<file path="src/rtl/fifo_reader.sv">
// Read-side controller for the single-port-access FIFO: issues read strobes,
// captures registered read data into a 2-entry skid buffer and streams it out.
module fifo_reader #(
  parameter int DATA_WIDTH   = 8,
  parameter int STARVE_LIMIT = 8,
  parameter int CNT_WIDTH    = 16
) (
  input  logic                  CLK,
  input  logic                  RST_N,
  input  logic                  ENABLE,
  input  logic                  FIFO_EMPTY,
  input  logic                  FIFO_WR_EN,
  input  logic [DATA_WIDTH-1:0] FIFO_DOUT,
  output logic                  FIFO_RD_EN,
  output logic                  WR_HOLD,
  output logic                  M_VALID,
  output logic [DATA_WIDTH-1:0] M_DATA,
  input  logic                  M_READY,
  output logic                  BUSY,
  output logic [CNT_WIDTH-1:0]  XFER_COUNT
);

  localparam int BLK_W = 8;
  localparam logic [BLK_W-1:0] BLK_MAX = BLK_W'(STARVE_LIMIT);

  logic [1:0]            occ, occ_next;
  logic                  pend;
  logic [DATA_WIDTH-1:0] buf0, buf1, buf0_next, buf1_next;
  logic [BLK_W-1:0]      blk_cnt, blk_next;
  logic                  hold_next;
  logic [CNT_WIDTH-1:0]  xfer_cnt;
  logic [2:0]            committed;
  logic                  pop, want, rd_en, blocked;

  assign M_VALID    = (occ != 2'd0);
  assign M_DATA     = buf0;
  assign BUSY       = pend || (occ != 2'd0);
  assign XFER_COUNT = xfer_cnt;
  assign FIFO_RD_EN = rd_en;

  // Words already owed to the buffer (held + in flight) after this cycle's pop.
  always_comb begin
    pop       = M_VALID && M_READY;
    committed = {1'b0, occ} + {2'b00, pend} - {2'b00, pop};
    want      = ENABLE && !FIFO_EMPTY && (committed < 3'd2);
    rd_en     = want && !FIFO_WR_EN && RST_N;
    blocked   = want && FIFO_WR_EN;
  end

  // Shift on pop, then append the in-flight word at the new tail.
  // buf1 is kept at zero whenever it is unoccupied so a shift clears the head.
  always_comb begin
    buf0_next = buf0;
    buf1_next = buf1;
    occ_next  = occ;
    if (pop) begin
      buf0_next = buf1;
      buf1_next = '0;
      occ_next  = occ - 2'd1;
    end
    if (pend) begin
      if (occ_next == 2'd0) begin
        buf0_next = FIFO_DOUT;
      end else begin
        buf1_next = FIFO_DOUT;
      end
      occ_next = occ_next + 2'd1;
    end
  end

  always_comb begin
    blk_next  = '0;
    hold_next = WR_HOLD;
    if (blocked) begin
      blk_next = (blk_cnt >= BLK_MAX) ? BLK_MAX : blk_cnt + 8'd1;
    end
    if (!ENABLE || rd_en) begin
      hold_next = 1'b0;
    end else if (blocked && (blk_next == BLK_MAX)) begin
      hold_next = 1'b1;
    end
  end

  always_ff @(posedge CLK or negedge RST_N) begin
    if (!RST_N) begin
      occ      <= 2'd0;
      pend     <= 1'b0;
      buf0     <= '0;
      buf1     <= '0;
      blk_cnt  <= '0;
      WR_HOLD  <= 1'b0;
      xfer_cnt <= '0;
    end else begin
      occ      <= occ_next;
      pend     <= rd_en;
      buf0     <= buf0_next;
      buf1     <= buf1_next;
      blk_cnt  <= blk_next;
      WR_HOLD  <= hold_next;
      if (pop) begin
        xfer_cnt <= xfer_cnt + 1'b1;
      end
    end
  end

endmodule
</file>
<file path="config.mk">
export PLATFORM = asap7
export DESIGN_NAME = fifo_reader
export DESIGN_NICKNAME = d
export VERILOG_FILES = /design/src/rtl/fifo_reader.sv
export SDC_FILE = /design/constraint.sdc
export NUM_CORES = 1
export LEC_CHECK = 0
export BUFFER_PORTS_ARGS = -buffer_cell BUFx2_ASAP7_75t_R
export CAP_MARGIN = 40
export CORE_AREA = 1 1 10.3 10.5
export CORNER = TC
export DETAILED_ROUTE_END_ITERATION = 7
export DIE_AREA = 0 0 11.3 11.5
export GPL_TIMING_DRIVEN = 0
export SLEW_MARGIN = 20
export SYNTH_ARGS = -nofsm -noshare
export SYNTH_HDL_FRONTEND = slang
export SYNTH_SLANG_ARGS = --single-unit
export TNS_END_PERCENT = 30
</file>
<file path="constraint.sdc">
# times in ps, capacitances in fF
create_clock -name CLK -period 314 [get_ports CLK]
set_clock_uncertainty 20 [all_clocks]
set_input_delay 62.8 -clock CLK [delete_from_list [all_inputs] [get_ports CLK]]
set_output_delay 62.8 -clock CLK [all_outputs]
set_load 3 [all_outputs]
</file>
# Word level (Yosys, flattened, before mapping)
# Index checks and enable logic that the tools add are counted.
dict set report totals {
  regBits 44
  inputBits 14
  out_inout_bits 28
  wordCells 43
}
dict set report op_classes {
  addsub 6
  n_lt_le_gt_ge 2
  n_eq_ne 1
  n_mux 12
  n_reduce_logical 15
}
# op n
set ops {}
lappend ops {{8-bit 2-to-1 mux} 8}
lappend ops {{16-bit by 1-bit adder with 16-bit output (second input constant)} 1}
lappend ops {{8-bit by 1-bit adder with 8-bit output (second input constant)} 1}
lappend ops {{8-bit by 4-bit equality test with 1-bit output (second input constant)} 1}
lappend ops {{8-bit by 4-bit greater-or-equal comparator with 1-bit output (second input constant)} 1}
lappend ops {{1-bit logical AND} 7}
lappend ops {{2-bit 2-to-1 mux} 2}
lappend ops {{2-bit nonzero test} 2}
lappend ops {{2-bit by 1-bit adder with 3-bit output} 1}
lappend ops {{1-bit zero test} 3}
lappend ops {{3-bit by 2-bit less-than comparator with 1-bit output (second input constant)} 1}
lappend ops {{3-bit by 1-bit subtractor with 3-bit output} 1}
lappend ops {{2-bit by 1-bit adder with 2-bit output (second input constant)} 1}
lappend ops {{2-bit zero test} 1}
lappend ops {{1-bit logical OR} 2}
lappend ops {{1-bit 2-to-1 mux} 2}
lappend ops {{2-bit by 1-bit subtractor with 2-bit output (second input constant)} 1}

# Longest topological paths before layout
# Gate-level depths: netlist (run 1).
dict set report logic_depth {
  ltp_word 11
  ltp_mapped 6
  ltp_nobuf 5
}

# Worst setup path after synthesis (run 1)
# Ideal clock, no wire load.
dict set report synth_path {
  path_kind {reg-to-reg}
  from {register occ[0]}
  to {register xfer_cnt[14], in the netlist XFER_COUNT[14]}
  arrival_ps 233.8
  slack_ps 32.2
  stages_incl_launch_ff 5
  path_buffers 0
  period_less_slack_ps 281.8
  path_cell_list {DFFASRHQNx1 AND2x2 OR5x1 OR5x1 XNOR2x1}
}
dict set report synth_via {
  elab_chain_len 2
}
# element line_no
set synth_lines {}
lappend synth_lines {{start, declared} 26} ;# logic [1:0] occ, occ_next;
lappend synth_lines {{start signal, assigned} 94} ;# occ <= occ_next;
lappend synth_lines {{2-bit nonzero test} 35} ;# assign M_VALID = (occ != 2'd0);
lappend synth_lines {{1-bit logical AND} 43} ;# pop = M_VALID && M_READY;
lappend synth_lines {{end signal, assigned} 101} ;# xfer_cnt <= xfer_cnt + 1'b1;
lappend synth_lines {{end, declared} 31} ;# logic [CNT_WIDTH-1:0] xfer_cnt;
# No other way between the ends.
# A chain may end at the register's enable or synchronous reset.

# Worst setup path after layout (run 1)
dict set report layout_path {
  from {register occ[0]}
  to {output port FIFO_RD_EN}
}
dict set report layout_via {
  elab_chain_len 7
  elab_cells_between_ends 8
  cone_classes {2 x add/sub; 1 x order compare; 5 x reduce/logical}
}
# element line_no
set layout_lines {}
lappend layout_lines {{branches (longest 2 deep; another with 2-bit by 1-bit adder with 3-bit output)} --}
lappend layout_lines {{3-bit by 1-bit subtractor with 3-bit output (*)} 44} ;# committed = {1'b0, occ} + {2'b00, pend} - {2'b00, pop};
lappend layout_lines {{3-bit by 2-bit less-than comparator with 1-bit output (*)} 45} ;# want = ENABLE && !FIFO_EMPTY && (committed < 3'd2);
lappend layout_lines {{1-bit logical AND (*)} 45}
lappend layout_lines {{1-bit logical AND (*) (2 in series)} 46} ;# rd_en = want && !FIFO_WR_EN && RST_N;
lappend layout_lines {{end, declared} 14} ;# output logic FIFO_RD_EN,
# Mark *: on every way between the ends.

==> results of run 1 <==
-- per-layer routing --
metal	global-route usage (%)	share of wire (%)	routed length [um]
M2	10.7	37	191
M3	9.74	49	251
M4	2.18	8.7	45
M5	2.69	5.6	29
M6	0	0	0
M7	0	0	0
-- stage by stage --
| stage | total power, mW | hold WS [ps] |
|---|---|---|
| 6_report | 0.438 | -0.663 |
| 5_1_grt | 0.455 | 0.325 |
| 4_1_cts | 0.440 | 1.05 |
| 3_5_place_dp | 0.338 | 47.7 |
| 3_3_place_gp | 0.337 | 48.0 |
| 2_1_floorplan | 0.292 | 21.6 |
-- cell type report --
| class | instances | area, sq um |
|---|---|---|
| fillers | 476 | 46.6 |
| flip-flops and latches | 40 | 15.2 |
| multi-input cells | 103 | 12.1 |
| repair buffers | 54 | 4.20 |
| well taps | 68 | 1.98 |
| tie cells | 40 | 1.75 |
| inverters | 32 | 1.41 |
| clock buffers | 8 | 0.948 |
| plain buffers | 7 | 0.598 |
-- placed cells by master (no fill, tap or decap), drive strengths merged --
cell	n
AND4	1
OAI21	12
TIEHI	40
OR2	3
BUF	69
OA31	1
OA21	11
OR5	3
AOI21	1
AND2	8
XNOR2	13
AND5	1
NOR3	1
AOI211	8
OR4	7
XOR2	1
OR3	7
NOR2	1
AO21	11
DFFASRHQN	40
INV	32
NAND2	2
AND3	11
-- report_power, final --
group	internal, mW	switching (mW)
clock network	0.0534	0.0487
logic	0.0736	0.0777
registers	0.160	0.0246
total	0.287	0.151
-- flip-flops by register name (all words and copies together), names as in the netlist --
name	flops
M_DATA	8
WR_HOLD	1
XFER_COUNT	16
blk_cnt	4
buf1	8
occ	2
pend	1
-- worst paths after layout --
| check | from | to | slack, ps | cells after the start |
|---|---|---|---|---|
| min in group CLK | FIFO_DOUT[1] | M_DATA[1] | 4 | 2 |
| hold / removal | RST_N | buf1[6] | -0.7 | 1 |
| setup reg to reg | occ[0] | buf1[5] | 16 | 7 |
| setup / recovery | occ[0] | FIFO_RD_EN | -1 | 4 |
| max in group asynchronous | RST_N | blk_cnt[0] | 242 | 1 |
| hold reg to reg | blk_cnt[3] | blk_cnt[1] | 46 | 1 |
-- repair_timing --
action | in CTS | in global routing
setup buffers | 6 | 1
hold endpoints to repair | 0 | 9
pin swaps | 3 | 0
setup endpoints to repair | 2 | 2
hold buffers | 0 | 6
resized for setup | 10 | 1
-- logic make-up after synthesis --
| family | after synthesis |
|---|---|
| simple gates | 45 |
| compound gates | 44 |
| flops | 40 |
| buf+inv | 39 |
| xor+xnor | 14 |
| other cells | 1 |
==> run metrics, run 1 <==
buffer and inverter count on the worst path 1; Initial Util 34.2%; f_max 3.17 GHz; RSZ-0062 raised after global routing yes; Seq/Total Area, Yosys 52.3%; Root Driver BUFx2; drt drc 0; simple logic cell fraction of the synthesized area 14.9%; CP delay by family, top flip-flops; DIE HEIGHT 11.5 um; Layout area overhead 31.6%; pwr/cell area 11500 nW/um^2; global-route wire length before repair 834 um; dpl hpwl 379 um; CP max FO 3; Syn. warnings 1; io pins 42; Non-Filler Instances 352; dominant combinational cell family by area after synthesis compound AO/OA/AOI/OAI gates; full die area 130 sq um; cell with the most instances after synthesis DFFASRHQNx1; Setup CP Type reg -> out; top area cells in the synthesized netlist DFFASRHQNx1 (52%), XNOR2x2 (5.0%), AOI211x1 (4.8%); GPL Wtd Cong 0.508; Worst-path clk slew 38 ps; Top FF cell, synth DFFASRHQNx1; share of cells above drive strength 1 37.7%; Hold WS -0.663 ps; Worst path slowest cell DFFASRHQNx1; core area 84.8 sq um; DR WL/cell 1.47 um; area leader, netlist DFFASRHQNx1; Synth cell types 27; post-synthesis xor/xnor area fraction 7.95%; diodes inserted 0; worst vdd ir 2.57 mV; finished layout cell area 38.1 sq um; Slew Limit Headroom 61.8%; DP Area 35.7 sq um; clock sinks 40; crit path cell chain OA21x2 -> AO21x1 -> AND5x2 -> BUFx6f; Max Root-Sink Buffers 2; final worst-path cycle share 100%; Worst Setup Start Kind flop; violated checks hold timing, setup timing; Compound-Gate Fraction of Synth Area 18.0%; fin util 45.0%; average instance area after synthesis 0.158 sq um; final setup violation count 1; Mapped Cells 183; pre-CTS WS -20.0 ps; GRT Overall Usage 5.12%; max-slew violation count 0; Worst Slack Setup Final -1.46 ps; Vias/cell 5.63; minimum clock period 315 ps; leakage 25.7 nW; wirelength, routed 517 um; CTS tree done; Antenna Violating Nets Remaining 0; Inst Count DP 331; Clock Latency Late Sink 54 ps; slowest stage delay, CP 70 ps; die width 11.3 um; Async SR Flop Fraction 100%; top cells by count, synth DFFASRHQNx1 (40), INVx1 (32), OAI21x1 (12); Final TNS setup -1.46 ps; site row count 34; Pre-antenna DRT Iters 2; status finished, violations left; vias in the first global route 1843; slew of the pin with the lowest slew margin 122 ps; Worst setup EP type output pin; Yosys top cell area share 52.3%; Synth Register Bits 40; Mapped Area 29.0 sq um; Adder-Cell Fraction of Synth Area 0%; crit path DAT 233 ps; largest net degree at the start of global routing 42; Final #Nets 297; grt total ovfl 0; Via Count 1983; TritonCTS Buffers 5; buffers added on ports 41; Worst Path Required 231 ps; initial DRC count 46; htree depth 2; type of the most critical hold path in -> async; total of max-cap violations 0; Hold Violations, Final 7
No activity file was read; power rests on OpenSTA's default activity.
==> run 2: changes to the inputs <==
==> constraint.sdc (replaced) <==
# times in ps, capacitances in fF
create_clock -name CLK -period 350 [get_ports CLK]
set_clock_uncertainty 20 [all_clocks]
set_input_delay 70 -clock CLK [delete_from_list [all_inputs] [get_ports CLK]]
set_output_delay 70 -clock CLK [all_outputs]
set_load 3 [all_outputs]
==> run metrics, run 2 (synthesis results as in run 1) <==
Final #Nets 287; diodes inserted 0; dpl hpwl 379 um; CP max FO 10; Final TNS setup 0 ps; hold_buf cts 0; DR WL/cell 1.49 um; max reg flops 16; global-route wire length before repair 823 um; crit path DAT 249 ps; worst vdd ir 2.30 mV; Pre-antenna DRT Iters 3; Via Count 1946; DR top layer M5; fin util 43.9%; share of cells above drive strength 1 35.0%; sw frac 34.5%; GRT Overall Usage 5.06%; core area 84.8 sq um; Worst-path clk slew 38 ps; number of fill cells in the layout 470; drt drc 0; Non-Filler Instances 342; Design Power 0.391 mW; clock sinks 40; final setup violation count 0; Vias/cell 5.69; type of the most critical hold path in -> reg; grt total ovfl 0; total of max-cap violations 0; wirelength, routed 510 um; Worst Path Required 260 ps; Clk pwr share 23.4%; full die area 130 sq um; DR WL M4 46 um; site row count 34; Setup CP Type reg -> out; GPL Wtd Cong 0.508; Slew Limit Headroom 44.1%; Max Root-Sink Buffers 2; RSZ-0062 raised after global routing no; combinational share of power 34.1%; largest net degree at the start of global routing 42; buffers added on ports 41; slew of the pin with the lowest slew margin 179 ps; WL M2 189 um; Inst Count DP 331; htree depth 2; die width 11.3 um; minimum clock period 339 ps; most frequent cells in the layout BUFx2 (50), DFFASRHQNx1 (40), TIEHIx1 (40); max-slew violation count 0; Layout area overhead 28.3%; f_max 2.95 GHz; commonest non-fill, non-tap cell in the layout BUFx2; CTS tree done; TritonCTS Buffers 5; Hold Violations, Final 0; Worst setup EP type output pin; Pint 0.256 mW; vias in the first global route 1811; Worst Setup Start Kind flop; M3 Wirelength 243 um; initial DRC count 40; final worst-path cycle share 96.9%; leakage 24.1 nW; io pins 42; sequential share of power 42.5%; DIE HEIGHT 11.5 um; status completed; Root Driver BUFx2; Initial Util 34.2%; Psw 0.135 mW; pwr/cell area 10500 nW/um^2; Antenna Violating Nets Remaining 0; Clock Latency Late Sink 54 ps
==> run 2: changes by cell type in the layout (fill, tap and decap cells not counted) <==
cell and delta:
BUFx2 -4, BUFx3 -5, INVx2 -1, AND2x2 +1
AND2x4 -1, BUFx6f -1, INVx1 +1
==> run 2: power by group through the flow <==
| stage | registers, mW | logic, mW | clock network, mW |
|---|---|---|---|
| 3_5_place_dp | 0.170 | 0.133 | 0 |
| 2_1_floorplan | 0.167 | 0.0947 | 0 |
| 4_1_cts | 0.166 | 0.134 | 0.0924 |
| 3_3_place_gp | 0.170 | 0.133 | 0 |
| 6_report | 0.166 | 0.133 | 0.0914 |
| 5_1_grt | 0.168 | 0.141 | 0.0969 |
==> run 2: critical path: stages, from the launching register on <==
cell and delay (ps):
DFFASRHQNx1 71, BUFx3 28, AND2x2 28, INVx1 17
BUFx6f 24, BUFx2 25
==> run 2: area by class of cell <==
type                       instances  area, sq um  area share (%)
inverter                          32         1.40            3.76
multi-input combinational        103         12.0            32.3
timing repair buffer              44         3.32            8.94
buffer                             7        0.598            1.61
tap                               68         1.98            5.33
tie                               40         1.75            4.70
clock buffer                       8        0.948            2.55
sequential                        40         15.2            40.8
==> run 2: path summary, 6_finish.rpt <==
kind	slack [ps]	startpoint	cells after the start	endpoint
min	9	FIFO_DOUT[6]	2	M_DATA[6]
min reg2reg	46	blk_cnt[3]	1	blk_cnt[1]
max reg2reg	54	occ[0]	5	XFER_COUNT[14]
max	11	occ[0]	5	M_VALID
max in group asynchronous	249	RST_N	1	blk_cnt[2]
min in group asynchronous	24	RST_N	1	XFER_COUNT[5]
==> run 2: timing repair <==
action                                  in CTS  in global routing
hold endpoints to repair                     0                  0
setup buffers                                2                  1
endpoints found under the setup margin       2                  2
cloned                                       0                  0
gates resized for setup                      3                  3
pin swaps                                    1                  1
==> run 2: through the flow <==
stage | instance area [sq um] | setup slack (ps) | hold slack (ps)
global placement | 35.7 | 1.45 | 48.0
detailed placement | 35.7 | 1.57 | 47.7
global route | 37.2 | 1.59 | 5.04
CTS | 37.0 | 2.89 | 8.81
floorplan | 30.7 | 68.2 | 28.8
finish | 37.2 | 10.7 | 8.66
==> run 2: metal layers <==
| layer | vias to the layer above | track usage, % |
|---|---|---|
| M1 | 741 | - |
| M2 | 1080 | 10.8 |
| M3 | 99 | 9.42 |
| M4 | 26 | 2.18 |
| M5 | 0 | 2.69 |
| M6 | 0 | 0 |
| M7 | - | 0 |
==> run 3: changes to the inputs <==
--- a/config.mk
+++ b/config.mk
@@ -7,11 +7,11 @@
 export LEC_CHECK = 0
 export BUFFER_PORTS_ARGS = -buffer_cell BUFx2_ASAP7_75t_R
 export CAP_MARGIN = 40
-export CORE_AREA = 1 1 10.3 10.5
+export CORE_AREA = 1 1 8.4 8.6
 export CORNER = TC
 export DETAILED_ROUTE_END_ITERATION = 7
-export DIE_AREA = 0 0 11.3 11.5
-export GPL_TIMING_DRIVEN = 0
+export DIE_AREA = 0 0 9.4 9.6
+export PLACE_DENSITY = 0.78
 export SLEW_MARGIN = 20
 export SYNTH_ARGS = -nofsm -noshare
 export SYNTH_HDL_FRONTEND = slang
==> run metrics, run 3 (synthesis results as in run 1) <==
final setup violation count 1; worst vdd ir 2.79 mV; Design Power 0.370 mW; share of cells above drive strength 1 33.6%; dpl hpwl 363 um; Final #Nets 281; CP max FO 5; die width 9.40 um; max reg flops 16; vias in the first global route 1840; finished layout cell area 35.8 sq um; Worst-path clk slew 36 ps; io pins 42; commonest non-fill, non-tap cell in the layout BUFx2; crit path DAT 260 ps; DR WL/cell 1.50 um; type of the most critical hold path in -> reg; Via Count 1912; Setup CP Type reg -> out; Vias/cell 5.94; GRT Overall Usage 7.00%; total of max-cap violations 0; violated checks setup timing; Non-Filler Instances 322; area of the multi-input gates 11.9 sq um; Max Root-Sink Buffers 2; RSZ-0062 raised after global routing yes; global-route wire length before repair 797 um; register area 15.2 sq um; DIE HEIGHT 9.60 um; largest net degree at the start of global routing 41; Pre-antenna DRT Iters 3; Worst setup EP type output pin; number of fill cells in the layout 306; Layout area overhead 23.5%; diodes inserted 0; f_max 2.86 GHz; clock sinks 40; Initial Util 54.1%; Hold WS 12.3 ps; GPL Wtd Cong 0.547; final worst-path cycle share 100%; Slew Limit Headroom 63.7%; Hold Violations, Final 0; minimum clock period 350 ps; Inst Count DP 312; leakage 22.3 nW; drt drc 0; pwr/cell area 10300 nW/um^2; CTS tree done; slew of the pin with the lowest slew margin 116 ps; grt total ovfl 0; initial DRC count 17; Worst Setup Start Kind flop; buffers added on ports 41; Final TNS setup -0.0301 ps; htree depth 2; wirelength, routed 483 um; Antenna Violating Nets Remaining 0; DP Area 34.9 sq um; Clock Latency Late Sink 54 ps; TritonCTS Buffers 5; max-slew violation count 0; status finished, violations left; core area 53.5 sq um; most frequent cells in the layout BUFx2 (47), DFFASRHQNx1 (40), TIEHIx1 (40); Worst Path Required 260 ps; Root Driver BUFx2; Worst Slack Setup Final -0.0301 ps; full die area 90.2 sq um; site row count 27
==> run 3: changes by cell type in the layout (fill, tap and decap cells not counted), sizes merged <==
cell,delta
BUF,-6
==> run 3: metal layers <==
metal	track usage, %	wire length [um]	vias to the layer above	part of all wire, %
M1	-	-	731	-
M2	14.5	177	1072	37
M3	14.2	244	80	51
M4	2.33	33	29	6.8
M5	3.41	28	0	5.8
M6	0	0	0	0
M7	0	0	-	0
==> run 3: path summary, 6_finish.rpt <==
kind	startpoint	to	slack, ps	depth (start not counted)
worst max register to register	occ[1]	XFER_COUNT[14]	60	4
worst max-delay path	occ[0]	FIFO_RD_EN	-0.03	4
min in group asynchronous	RST_N	XFER_COUNT[2]	30	2
max in group asynchronous	RST_N	buf1[7]	249	2
worst min register to register	blk_cnt[3]	blk_cnt[1]	45	1
worst min-delay path	FIFO_DOUT[2]	M_DATA[2]	12	2
==> run 3: timing repair <==
action,4_1_cts,5_1_grt
hold endpoints to repair,0,0
endpoints found under the setup margin,2,2
setup buffers,2,0
pin swaps,2,0
resized for setup,1,1
hold buffers,0,0
==> run 3: layout make-up <==
class,instances,area share [%]
multi-input combinational,103,33.1
clock buffer,8,1.91
sequential,40,42.4
inverter,32,3.95
tie,40,4.89
timing repair buffer,45,9.37
tap,54,4.40
==> run 3: power breakdown <==
group	internal, mW	switching [mW]
Combinational	0.0633	0.0690
Sequential	0.144	0.0225
Clock	0.0296	0.0417
Total	0.237	0.133
==> run 3: per-stage QoR <==
step | utilization, % | worst slack (ps)
after global routing | 66.9 | -7.31
after CTS | 66.8 | 0.440
after global placement | 65.2 | 45.5
final | 66.9 | -0.0301
after floorplan | - | 68.2
after detailed placement | 65.2 | 42.1
==> run 3: critical path, stage by stage (launching register included) <==
cell and delay, ps:
DFFASRHQNx1 77, AO21x1 28, AO21x1 23, AND5x1 50, BUFx3 27
